[src/rtl/store_rmw_unit.sv]
// Sub-word store unit: sb/sh are done as read-modify-write of the containing word,
// sw is a single write. Alignment/size errors and MFC timeouts end in a one-cycle Err.
module store_rmw_unit #(
    parameter int TIMEOUT = 16
) (
    input  logic        clk,
    input  logic        reset,
    input  logic        Start,
    input  logic [31:0] Addr,
    input  logic [31:0] D,
    input  logic [1:0]  DT,
    output logic [31:0] MemAddr,
    output logic [31:0] MemWData,
    input  logic [31:0] MemRData,
    output logic        MemEnable,
    output logic        MemRW,
    input  logic        MFC,
    output logic        Busy,
    output logic        Done,
    output logic        Err
);

    localparam int CW = $clog2(TIMEOUT + 1);
    localparam logic [CW-1:0] LAST_WAIT = CW'(TIMEOUT - 1);

    typedef enum logic [2:0] {
        IDLE,
        READ,
        WRITE,
        DONE,
        ERR
    } state_t;

    state_t        state_reg;
    logic [1:0]    addr_lo_reg;
    logic [31:0]   d_reg;
    logic [1:0]    dt_reg;
    logic [CW-1:0] wait_cnt_reg;

    logic          req_err;
    logic [3:0]    lane_mask;
    logic [31:0]   src_word;
    logic [31:0]   merged_word;

    assign req_err = (DT == 2'b11) ||
                     (DT == 2'b01 && Addr[0]) ||
                     (DT == 2'b10 && Addr[1:0] != 2'b00);

    // Lanes replaced by the store, and the source data replicated so that
    // every lane position already holds the right byte of D.
    always_comb begin
        lane_mask = 4'b0000;
        src_word  = d_reg;
        case (dt_reg)
            2'b00: begin
                lane_mask[addr_lo_reg] = 1'b1;
                src_word = {4{d_reg[7:0]}};
            end
            2'b01: begin
                lane_mask[{addr_lo_reg[1], 1'b0}] = 1'b1;
                lane_mask[{addr_lo_reg[1], 1'b1}] = 1'b1;
                src_word = {2{d_reg[15:0]}};
            end
            default: begin
                lane_mask = 4'b1111;
                src_word  = d_reg;
            end
        endcase
    end

    genvar gi;
    generate
        for (gi = 0; gi < 4; gi++) begin : g_lane
            assign merged_word[8*gi +: 8] = lane_mask[gi] ? src_word[8*gi +: 8]
                                                          : MemRData[8*gi +: 8];
        end
    endgenerate

    always_ff @(posedge clk or posedge reset) begin
        if (reset) begin
            state_reg    <= IDLE;
            addr_lo_reg  <= 2'b00;
            d_reg        <= 32'h0;
            dt_reg       <= 2'b00;
            wait_cnt_reg <= '0;
            MemAddr      <= 32'h0;
            MemWData     <= 32'h0;
            MemEnable    <= 1'b0;
            MemRW        <= 1'b0;
            Busy         <= 1'b0;
            Done         <= 1'b0;
            Err          <= 1'b0;
        end else begin
            Done <= 1'b0;
            Err  <= 1'b0;
            case (state_reg)
                IDLE: begin
                    if (Start) begin
                        addr_lo_reg  <= Addr[1:0];
                        d_reg        <= D;
                        dt_reg       <= DT;
                        MemAddr      <= {Addr[31:2], 2'b00};
                        wait_cnt_reg <= '0;
                        Busy         <= 1'b1;
                        if (req_err) begin
                            state_reg <= ERR;
                            Err       <= 1'b1;
                        end else if (DT == 2'b10) begin
                            state_reg <= WRITE;
                            MemWData  <= D;
                            MemEnable <= 1'b1;
                            MemRW     <= 1'b1;
                        end else begin
                            state_reg <= READ;
                            MemEnable <= 1'b1;
                            MemRW     <= 1'b0;
                        end
                    end
                end
                READ: begin
                    // MFC wins over a timeout in the same cycle.
                    if (MFC) begin
                        state_reg    <= WRITE;
                        MemWData     <= merged_word;
                        MemRW        <= 1'b1;
                        wait_cnt_reg <= '0;
                    end else if (wait_cnt_reg == LAST_WAIT) begin
                        state_reg <= ERR;
                        MemEnable <= 1'b0;
                        Err       <= 1'b1;
                    end else begin
                        wait_cnt_reg <= wait_cnt_reg + CW'(1);
                    end
                end
                WRITE: begin
                    if (MFC) begin
                        state_reg <= DONE;
                        MemEnable <= 1'b0;
                        MemRW     <= 1'b0;
                        Done      <= 1'b1;
                    end else if (wait_cnt_reg == LAST_WAIT) begin
                        state_reg <= ERR;
                        MemEnable <= 1'b0;
                        MemRW     <= 1'b0;
                        Err       <= 1'b1;
                    end else begin
                        wait_cnt_reg <= wait_cnt_reg + CW'(1);
                    end
                end
                DONE: begin
                    state_reg <= IDLE;
                    Busy      <= 1'b0;
                end
                ERR: begin
                    state_reg <= IDLE;
                    Busy      <= 1'b0;
                end
                default: begin
                    state_reg <= IDLE;
                    MemEnable <= 1'b0;
                    MemRW     <= 1'b0;
                    Busy      <= 1'b0;
                end
            endcase
        end
    end

endmodule

[config.mk]
export PLATFORM = ihp-sg13g2
export DESIGN_NAME = store_rmw_unit
export DESIGN_NICKNAME = d
export VERILOG_FILES = /design/src/rtl/store_rmw_unit.sv
export SDC_FILE = /design/constraint.sdc
export NUM_CORES = 1
export LEC_CHECK = 0
export ABC_AREA = 1
export ABC_CLOCK_PERIOD_IN_PS = 2720
export BUFFER_PORTS_ARGS = -buffer_cell sg13g2_buf_2
export CAP_MARGIN = 20
export CELL_PAD_IN_SITES_DETAIL_PLACEMENT = 0
export CELL_PAD_IN_SITES_GLOBAL_PLACEMENT = 2
export CORE_MARGIN = 22
export CORE_UTILIZATION = 31
export DETAILED_ROUTE_END_ITERATION = 16
export PLACE_DENSITY_LB_ADDON = 0.1
export SETUP_SLACK_MARGIN = 0.02
export SYNTH_ARGS = -nofsm -noshare
export SYNTH_HDL_FRONTEND = slang
export SYNTH_SLANG_ARGS = --single-unit
export TNS_END_PERCENT = 10
[constraint.sdc]
create_clock -name clk -period 2.72 [get_ports clk]
set_input_delay 0.544 -clock clk [delete_from_list [all_inputs] [get_ports clk]]
set_output_delay 0.544 -clock clk [all_outputs]
set_load 0.01 [all_outputs]
## After elaboration in Yosys (flattened, before gate mapping)

Cells that the tools add are included.
Widths: inputs -> output; s select.

- Input bits: 102
- Bits in read-only memories: 0
- Output and inout port bits: 69
- Memories kept: 0
- Flip-flop bits (word level): 111
- Memory bits (writable): 0
- Bits in latches: 0
- Word-level logic and storage cells: 109

- Eq/ne operators: 16
- Bitwise operators: 3
- Order comparisons: 6
- Mux-type cells: 51
- Reduce and logical (&&, ||, !) cells: 20
- Shift operators: 0
- Divide/modulo/power cells: 0
- $add $sub $neg: 1
- Multipliers: 0

Operator list:

| cell | count |
|---|---|
| $mux 32 | 4 |
| $pmux 32 s2 | 2 |
| $mux 8 | 4 |
| $mux 1 | 21 |
| $mux 5 | 4 |
| $mux 3 | 5 |
| $pmux 5 s3 | 1 |
| $ne 2x2->1 const B | 6 |
| $reduce_and 5->1 | 2 |
| $lt 2x3->1 const B | 3 |
| $pmux 3 s3 | 1 |
| $pmux 1 s4 | 2 |
| $pmux 4 s2 | 1 |
| $eq 3x2->1 const B | 2 |
| $ge 2x1->1 const B | 3 |
| $add 5x1->5 const B | 1 |
| $eq 5x4->1 const B | 1 |
| $logic_and 1x1->1 | 5 |
| $eq 2x1->1 const B | 2 |
| $eq 2x2->1 const B | 2 |
| $or 3x4->4 | 1 |
| $pmux 1 s2 | 2 |
| $reduce_and 2->1 | 2 |
| $reduce_and 4->1 | 1 |
| other kinds (14) | 19 |

## Depth between registers and ports, before layout

Gate-level depths: netlist of run 1.

- Word-level depth: 9
- Mapped depth: 10
- Mapped depth without buffers: 9

## Worst setup path before layout of run 1

OpenSTA, ideal clock, no wires.

- Path type: input to register
- From: input port DT[1]
- To: register MemWData[21]
- Stages on the path: 10
- Required time: 2.603 ns
- Arrival time: 1.250 ns
- Setup slack: 1.354 ns
- Setup time: 0.117 ns
- Path through: inv_1 -> nor2_1 -> nand2_1 -> nand2_2 -> nand3_1 -> buf_4 -> nor2_2 -> buf_8 -> nand3_1 -> nand2_1

- Longest elaborated chain between the ends: 6

RTL lines:

| element | line | RTL |
|---|---|---|
| from (decl) | 11 | `input logic [1:0] DT,` |
| $eq 2x1->1 | 46 | `(DT == 2'b01 && Addr[0]) \|\|` |
| $logic_and 1x1->1 | 46 |  |
| $logic_or 1x1->1 | 45 | `assign req_err = (DT == 2'b11) \|\|` |
| $logic_or 1x1->1 | 46 |  |
| $ne 2x2->1 (no line) | n/a |  |
| $reduce_and 5->1 (no line) (*) | n/a |  |
| to (signal assigned) | 124 | `MemWData <= merged_word;` |
| to (decl) | 13 | `output logic [31:0] MemWData,` |

Every way passes the cells marked *; elsewhere a longest branch is shown, timed or not.
A chain may end at the register's enable or synchronous reset.

## Final worst setup path of run 1

- From: register state_reg[2]
- To: register MemAddr[17]

- Longest elaborated chain between the ends: 2

RTL lines:

| element | line | RTL |
|---|---|---|
| from (decl) | 34 | `state_t state_reg;` |
| from (signal assigned) | 81 | `state_reg <= IDLE;` |
| from (signal assigned) | 106 | `state_reg <= ERR;` |
| from (signal assigned) | 109 | `state_reg <= WRITE;` |
| $logic_not 3->1 | 96 | `case (state_reg)` |
| $reduce_and 2->1 (no line) | n/a |  |
| to (signal assigned) | 102 | `MemAddr <= {Addr[31:2], 2'b00};` |
| to (decl) | 12 | `output logic [31:0] MemAddr,` |

Every way passes these cells.

==> impl_metrics.tcl, run 1 <==
set metrics [dict create \
    status "finished, violations left" \
    violations "fanout limit" \
    dieHeight_um 229 \
    crit_type "reg -> reg" \
    cp_max_fo 8 \
    multi_input_area_sq_um 4530 \
    hold_buffers 0 \
    post_route_cells_drive_above_1_share_pct 23.0 \
    antennaDiodeCount 0 \
    vias 4991 \
    cts_buffers 17 \
    synthSimpleGateAreaFrac_pct 27.4 \
    core_sq_um 33400 \
    setup_viol 0 \
    pwr-share-comb_pct 33.0 \
    critical_path_buf_inv_count 3 \
    antenna_found_initial 0 \
    cpPeakStageDelay_ps 360 \
    routed_wirelength_mm 27.9 \
    path_common_cell "buf_1" \
    grt_pass1_wl_mm 40.9 \
    cts_buffer_depth 2 \
    clk_pin_slew_ps 30 \
    rows 48 \
    p_leak_nw 1340 \
    cts-root-buf "buf_8" \
    nWellTaps 0 \
    clock_latency_ps 300 \
    die_w_um 229 \
    fillers 2204 \
    maxSlewViolCount 0 \
    pwr-share-clk_pct 18.5 \
    start_kind "flip-flop" \
    ir_worst_vdd_v 0.0157 \
    grt_usage_pct 7.13 \
    post_drt_wl_per_cell_um 31.2 \
    sw_frac_of_total_pct 29.4 \
    cts_tree "built" \
    avgSynthCellArea_sq_um 15.5 \
    grt_max_degree 17 \
    drv_cap 0 \
    fin_crit_ps 1660 \
    gp_congestion 0.573 \
    dp_hpwl_mm 23.3 \
    cpLargestDelayFamily "simple AND/OR/NAND/NOR gates" \
    finClkSkew_ps 4.12 \
    hold_viol 0 \
    worstPathArrival_ps 1850 \
    htree_levels 4 \
    drv_fanout 1 \
    drtPass1Iterations 4 \
    final_cell_mix "buf_2, nand2_1, nor2_1, dfrbpq_1, buf_1" \
    dp_slack_ps 778 \
    cell_internal_pwr_mw 5.20 \
    synth_comb_area_leader "simple AND/OR/NAND/NOR gates" \
    yosys.cell_types.count 26 \
    remaining_drc_errors 0 \
    final_common_cell "buf_2" \
    area_growth_pct 22.3 \
    crit_chain "nor3_1, nand2_1, buf_2, buf_1, buf_1, mux2_1" \
    die_area_sq_um 52300 \
    grt_overflow_total 0 \
    grt_pass1_vias 5642 \
    io_pins 171 \
    critical_path_required_ps 2900 \
    rsz0062_at_grt "no" \
    synth_compound_area_share_pct 6.04 \
    seqPwrFrac_pct 48.5 \
    p_switching_mw 2.17 \
    end_kind "flip-flop" \
    setup_tns_ps 0 \
    synth_mux_area_share_pct 9.09 \
    power.density_nw_per_um2 570 \
    hold_class "reg -> reg" \
    relSlewSlack_pct 78.1 \
    fin_util_pct 38.7 \
    fin_nets 997 \
    synth-xor-area-share_pct 0.274 \
    synth_warnings 1 \
    regArea_sq_um 5440 \
    worst_pin_slew_ps 550 \
    vias_per_cell 5.58 \
    synth-seq-cells 111 \
    synthCells 682 \
    postLayoutSetupSlackWorst_ps 1060 \
    initial_core_util_pct 31.6 \
    postCtsSetupBuffers 0 \
    ys_seq_area_share_pct 51.4 \
    period_share_pct 61.2 \
    cp_slowest_cell "nand2_1" \
    cts.sinks 111 \
    fmax_ghz 0.601 \
    ant_nets 0 \
    syn-cell-area_sq_um 10600 \
    post_cts_resized 0 \
    drt_iter0_drc 175 \
    p_total_mw 7.37 \
    port_buffers 168 \
]
## cells in the mapped netlist, drive strengths merged
library cell  number  area [sq um]
a21oi             42           392
a22oi              1          10.8
and2               1          9.07
buf               36           372
dfrbpq           111          5440
inv               42           232
mux2              53           962
nand2            146          1080
nand2b             9          81.6
nand3             42           381
nand3b             1          12.7
nand4              1          10.9
nor2             128           965
nor2b             17           154
nor3              23           209
o21ai             26           236
tielo              1          7.26
xnor2              1          14.5
xor2               1          14.5
## path summary, 6_finish.rpt
kind	endpoint	slack, ps	cells past startpoint	from
worst max-delay path	MemAddr[17]	1060	6	state_reg[2]
worst min-delay path	MemRW	290	2	MemRW
worst max register to register	MemAddr[17]	1060	6	state_reg[2]
worst min register to register	MemRW	290	2	MemRW
max in group asynchronous	MemWData[7]	1410	5	reset
min in group asynchronous	MemAddr[30]	580	2	reset
## power by group through the flow
stage / registers [mW] / clock network [mW] / logic, mW
after floorplan: 3.61 / 0 / 1.52
after global placement: 3.60 / 0 / 2.48
after detailed placement: 3.60 / 0 / 2.49
after CTS: 3.59 / 1.39 / 2.50
after global routing: 3.65 / 1.45 / 2.75
final: 3.58 / 1.36 / 2.44
## metal layers
metal | wire length (um) | up-vias | share of wire, % | GRT usage (%)
Metal2 | 14400 | 2263 | 51 | 16.4
Metal1 | - | 2712 | - | -
Metal3 | 13500 | 16 | 48 | 12.5
Metal4 | 78 | 0 | 0.28 | 0
Metal5 | 0 | - | 0 | 0
## metrics by stage
step / area, sq um / hold WS (ps) / cells
2_1_floorplan: 10600 / 268 / 683
3_3_place_gp: 12200 / 276 / 876
3_5_place_dp: 12200 / 283 / 876
4_1_cts: 12900 / 292 / 894
5_1_grt: 12900 / 303 / 894
6_report: 12900 / 289 / 894
## worst reg2reg max path: stages, from the launching register on
cell      delay, ps
dfrbpq_1        220
nor3_1          210
nand2_1         360
buf_2           200
buf_1           170
buf_1           210
mux2_1          180
## cell families after synthesis
| kind of cell | after synthesis |
|---|---|
| AO/OA/AOI/OAI | 69 |
| other | 1 |
| multiplexers | 53 |
| XOR/XNOR | 2 |
| AND/OR/NAND/NOR | 368 |
| flip-flops | 111 |
| buffers and inverters | 78 |
## cell type report
type	instances	area share [%]
sequential	111	42.0
multi-input combinational	492	35.0
timing repair buffer	229	15.2
clock buffer	17	5.79
inverter	42	1.79
tie	2	0.112
clock inverter	1	0.0421
Note: power is estimated with default switching activity, not from simulation.
==> run 2: changes to the inputs <==
ABC_AREA = 0   (was 1)
ABC_CLOCK_PERIOD_IN_PS = 1400   (was 2720)
CORE_UTILIZATION = 32   (was 31)
clock period = 1.4 ns   (was 2.72 ns; I/O delays follow)
==> impl_metrics.tcl, run 2 <==
set metrics [dict create \
    status "finished, violations left" \
    violations "fanout limit" \
    hold_viol 0 \
    sw_frac_of_total_pct 25.7 \
    ys.flop_type "dfrbpq_1" \
    synth_top_area_cell "dfrbpq_1" \
    grt_pass1_vias 5010 \
    vias 4365 \
    antenna_found_initial 0 \
    htree_levels 4 \
    setup_tns_ps 0 \
    postCtsSetupBuffers 0 \
    grt_usage_pct 6.82 \
    dieHeight_um 221 \
    port_buffers 168 \
    cts-root-buf "buf_8" \
    power.density_nw_per_um2 1120 \
    grt_max_degree 17 \
    avgSynthCellArea_sq_um 20.1 \
    multi_input_area_sq_um 3920 \
    synth.top_cell.area_share_pct 54.3 \
    rows 46 \
    dp_slack_ps 32.6 \
    core_sq_um 30700 \
    synthCells 498 \
    critical_path_required_ps 1580 \
    start_kind "flip-flop" \
    pwr-share-clk_pct 18.5 \
    hold_class "in -> reg" \
    fin_nets 829 \
    p_total_mw 14.1 \
    yosys.cell_types.count 29 \
    cell_internal_pwr_mw 10.5 \
    pwr-share-comb_pct 31.9 \
    setup_viol 0 \
    ys_seq_area_share_pct 54.3 \
    p_leak_nw 1210 \
    die_area_sq_um 48800 \
    relSlewSlack_pct 87.1 \
    dp_hpwl_mm 20.5 \
    gp_congestion 0.560 \
    maxSlewViolCount 0 \
    drv_cap 0 \
    synth_most_common_cell "dfrbpq_1" \
    io_pins 171 \
    final_common_cell "buf_2" \
    synth-seq-cells 111 \
    grt_pass1_wl_mm 36.7 \
    ys_top_cells_by_count "dfrbpq_1, mux2_1, inv_1, a21oi_1, o21ai_1" \
    syn-cell-area_sq_um 10000 \
    end_kind "flip-flop" \
    hold_buffers 0 \
    final_cell_mix "buf_2, dfrbpq_1, mux2_1, buf_1, inv_1" \
    instances_no_fill 726 \
    post_drt_wl_per_cell_um 34.2 \
    initial_core_util_pct 32.6 \
    synth_warnings 1 \
    fin_crit_ps 1210 \
    cts_tree "built" \
    cts_buffers 17 \
    regArea_sq_um 5440 \
    post_route_cells_drive_above_1_share_pct 29.1 \
    worstPathArrival_ps 1390 \
    postLayoutSetupSlackWorst_ps 191 \
    clk_pin_slew_ps 30 \
    drt_iter0_drc 131 \
    metal4WireLength_um 91 \
    dr_wl_metal3_mm 11.8 \
    fin_util_pct 40.9 \
    seqPwrFrac_pct 49.5 \
    period_share_pct 86.4 \
    fillers 1897 \
    cts_buffer_depth 2 \
    drv_fanout 1 \
    vias_per_cell 6.01 \
    remaining_drc_errors 0 \
    ir_worst_vdd_v 0.00910 \
    drtPass1Iterations 4 \
    antennaDiodeCount 0 \
    grt_overflow_total 0 \
    worst_pin_slew_ps 322 \
    die_w_um 221 \
    nWellTaps 0 \
    wirelength_metal2_mm 12.9 \
    ant_nets 0 \
    crit_type "reg -> reg" \
    cts.sinks 111 \
    p_switching_mw 3.63 \
    area_growth_pct 25.5 \
    finClkSkew_ps 3.64 \
    fmax_ghz 0.827 \
    clock_latency_ps 300 \
    cp_max_fo 8 \
    synthTopCellsByArea "dfrbpq_1, mux2_1, a21oi_1" \
    placed_cells 708 \
    rsz0062_at_grt "no" \
    post_cts_resized 0 \
    routed_wirelength_mm 24.8 \
]
==> run 2: cell type report <==
| class | count | share of cell area (%) |
|---|---|---|
| Tie cell | 2 | 0.115 |
| Inverter | 40 | 1.77 |
| Clock buffer | 17 | 5.96 |
| Multi-Input combinational cell | 305 | 31.2 |
| Timing Repair Buffer | 250 | 17.7 |
| Sequential cell | 111 | 43.2 |
| Clock inverter | 1 | 0.0433 |
==> run 2: metrics by stage <==
stage / cell area [sq um] / hold WS (ps)
floorplan: 10000 / 260
global placement: 11800 / 274
detailed placement: 11800 / 274
CTS: 12600 / 142
global route: 12600 / 143
finish: 12600 / 171
==> run 2: worst max-delay path, stage by stage, from the launching register on <==
cell and delay, ps:
dfrbpq_1 250, nor2b_1 200, nand3b_1 120, and2_1 110, buf_4 110, buf_1 150
a21oi_1 100, a22oi_1 60
==> run 2: logic make-up after synthesis <==
kind of cell / count (synthesis) / synth area share (%)
buffers and inverters: 81 / 6.53
multiplexers: 106 / 19.2
flip-flops: 111 / 54.3
AO/OA/AOI/OAI: 137 / 14.5
other: 1 / 0.0724
AND/OR/NAND/NOR: 62 / 5.45
==> run 2: metal layers <==
layer   share of wire, %  vias up  GRT usage, %
Metal4              0.37        2             0
Metal1                 -     2316             -
Metal5             0.028        -             0
Metal2                52     2019          16.0
Metal3                47       28          11.7
==> run 2: final timing paths <==
| kind | to | cells past startpoint | slack [ps] | from |
|---|---|---|---|---|
| max | MemWData[16] | 7 | 190 | state_reg[0] |
| min | MemAddr[30] | 2 | 170 | Addr[30] |
| max reg2reg | MemWData[16] | 7 | 190 | state_reg[0] |
| min reg2reg | wait_cnt_reg[4] | 1 | 280 | wait_cnt_reg[4] |
| max in group asynchronous | d_reg[3] | 4 | 730 | reset |
| min in group asynchronous | Err | 2 | 220 | reset |
==> run 2: power groups by stage <==
stage               Clock (mW)  Sequential, mW  Combinational [mW]
floorplan                    0            6.97                2.91
global placement             0            7.04                4.55
detailed placement           0            7.07                4.57
CTS                       2.66            7.03                4.59
global route              2.77            7.16                4.97
finish                    2.61            6.99                4.51
==> run 3: changes to the inputs <==
RECOVER_POWER = 50   (was default)
==> impl_metrics.tcl, run 3 (synthesis gave the netlist of run 2 again) <==
set metrics [dict create \
    status "finished, violations left" \
    violations "fanout limit" \
    start_kind "flip-flop" \
    rsz0062_at_grt "no" \
    cts_buffers 17 \
    worst_pin_slew_ps 325 \
    fmax_ghz 0.805 \
    finClkSkew_ps 4.00 \
    relSlewSlack_pct 87.0 \
    dp_slack_ps 32.6 \
    ant_nets 0 \
    dieHeight_um 221 \
    cpPeakStageDelay_ps 220 \
    rows 46 \
    post_cts_resized 0 \
    antenna_found_initial 0 \
    cpLargestDelayFamily "simple AND/OR/NAND/NOR gates" \
    gp_congestion 0.560 \
    setup_tns_ps 0 \
    area_growth_pct 24.7 \
    drtPass1Iterations 4 \
    hold_class "in -> reg" \
    final_cell_mix "buf_2, dfrbpq_1, mux2_1, buf_1, inv_1" \
    hold_buffers 0 \
    io_pins 171 \
    setup_viol 0 \
    clk_pin_slew_ps 30 \
    dp_hpwl_mm 20.5 \
    crit_chain "buf_1, nor2b_1, nor2_1, or3_1, o21ai_1, a21o_1" \
    fin_nets 829 \
    initial_core_util_pct 32.6 \
    end_kind "flip-flop" \
    dr_wl_metal3_mm 11.8 \
    grt_usage_pct 6.82 \
    cts-root-buf "buf_8" \
    cts_buffer_depth 2 \
    crit_type "reg -> reg" \
    critical_path_required_ps 1580 \
    worstPathArrival_ps 1430 \
    fin_crit_ps 1240 \
    cp_slowest_cell "nor2b_1" \
    cts.sinks 111 \
    vias_per_cell 6.03 \
    postCtsSetupBuffers 0 \
    maxSlewViolCount 0 \
    nWellTaps 0 \
    critical_path_buf_inv_count 1 \
    htree_levels 4 \
    cts_tree "built" \
    die_area_sq_um 48800 \
    die_w_um 221 \
    post_drt_wl_per_cell_um 34.1 \
    antennaDiodeCount 0 \
    fillers 1916 \
    clock_latency_ps 300 \
    vias 4381 \
    metal4WireLength_um 155 \
    reg2reg_setup_slack_ps 160 \
    grt_max_degree 17 \
    postLayoutSetupSlackWorst_ps 158 \
    grt_pass1_vias 5010 \
    period_share_pct 88.7 \
    grt_overflow_total 0 \
    core_sq_um 30700 \
    port_buffers 168 \
    drt_iter0_drc 137 \
    routed_wirelength_mm 24.8 \
    grt_pass1_wl_mm 36.7 \
    drv_cap 0 \
    p_leak_nw 1210 \
    drv_fanout 1 \
    cp_max_fo 7 \
    final_common_cell "buf_2" \
    hold_viol 0 \
    wirelength_metal2_mm 12.8 \
    post_route_cells_drive_above_1_share_pct 24.0 \
    power.density_nw_per_um2 1120 \
    ir_worst_vdd_v 0.00909 \
    remaining_drc_errors 0 \
]
[run 3: report_power, final]
part / total [mW] / switching [mW] / internal, mW
clock: 2.61 / 0.892 / 1.71
combinational: 4.41 / 2.06 / 2.36
sequential: 6.99 / 0.662 / 6.33
total: 14.0 / 3.61 / 10.4
[run 3: per-stage QoR]
stage	instances	util [%]	hold WS, ps	power, mW	area, sq um
floorplan	499	-	260	9.88	10000
global placement	708	38.5	274	11.6	11800
detailed placement	708	38.5	274	11.6	11800
CTS	726	40.9	142	14.3	12600
global route	726	40.7	143	14.8	12500
finish	726	40.7	172	14.0	12500
[run 3: worst paths after layout]
kind,start,endpoint,depth (start not counted)
min in group asynchronous,reset,Err,2
worst min register to register,wait_cnt_reg[4],wait_cnt_reg[4],1
max in group asynchronous,reset,d_reg[3],4
worst max-delay path,state_reg[1],wait_cnt_reg[1],6
worst max register to register,state_reg[1],wait_cnt_reg[1],6
worst min-delay path,Addr[21],MemAddr[21],2
[run 3: routing by layer]
| metal | track usage, % | vias to the layer above | part of all wire (%) |
|---|---|---|---|
| Metal2 | 16.0 | 2021 | 52 |
| Metal4 | 0 | 2 | 0.63 |
| Metal1 | - | 2317 | - |
| Metal3 | 11.7 | 41 | 47 |
| Metal5 | 0 | - | 0.028 |
[run 3: layout make-up]
cell class	instances	area, sq um	area share [%]
Multi-Input combinational cell	305	3920	31.4
Clock inverter	1	5.44	0.0435
Clock buffer	17	749	6.00
Sequential cell	111	5440	43.5
Tie cell	2	14.5	0.116
Timing Repair Buffer	250	2150	17.2
Inverter	40	218	1.74
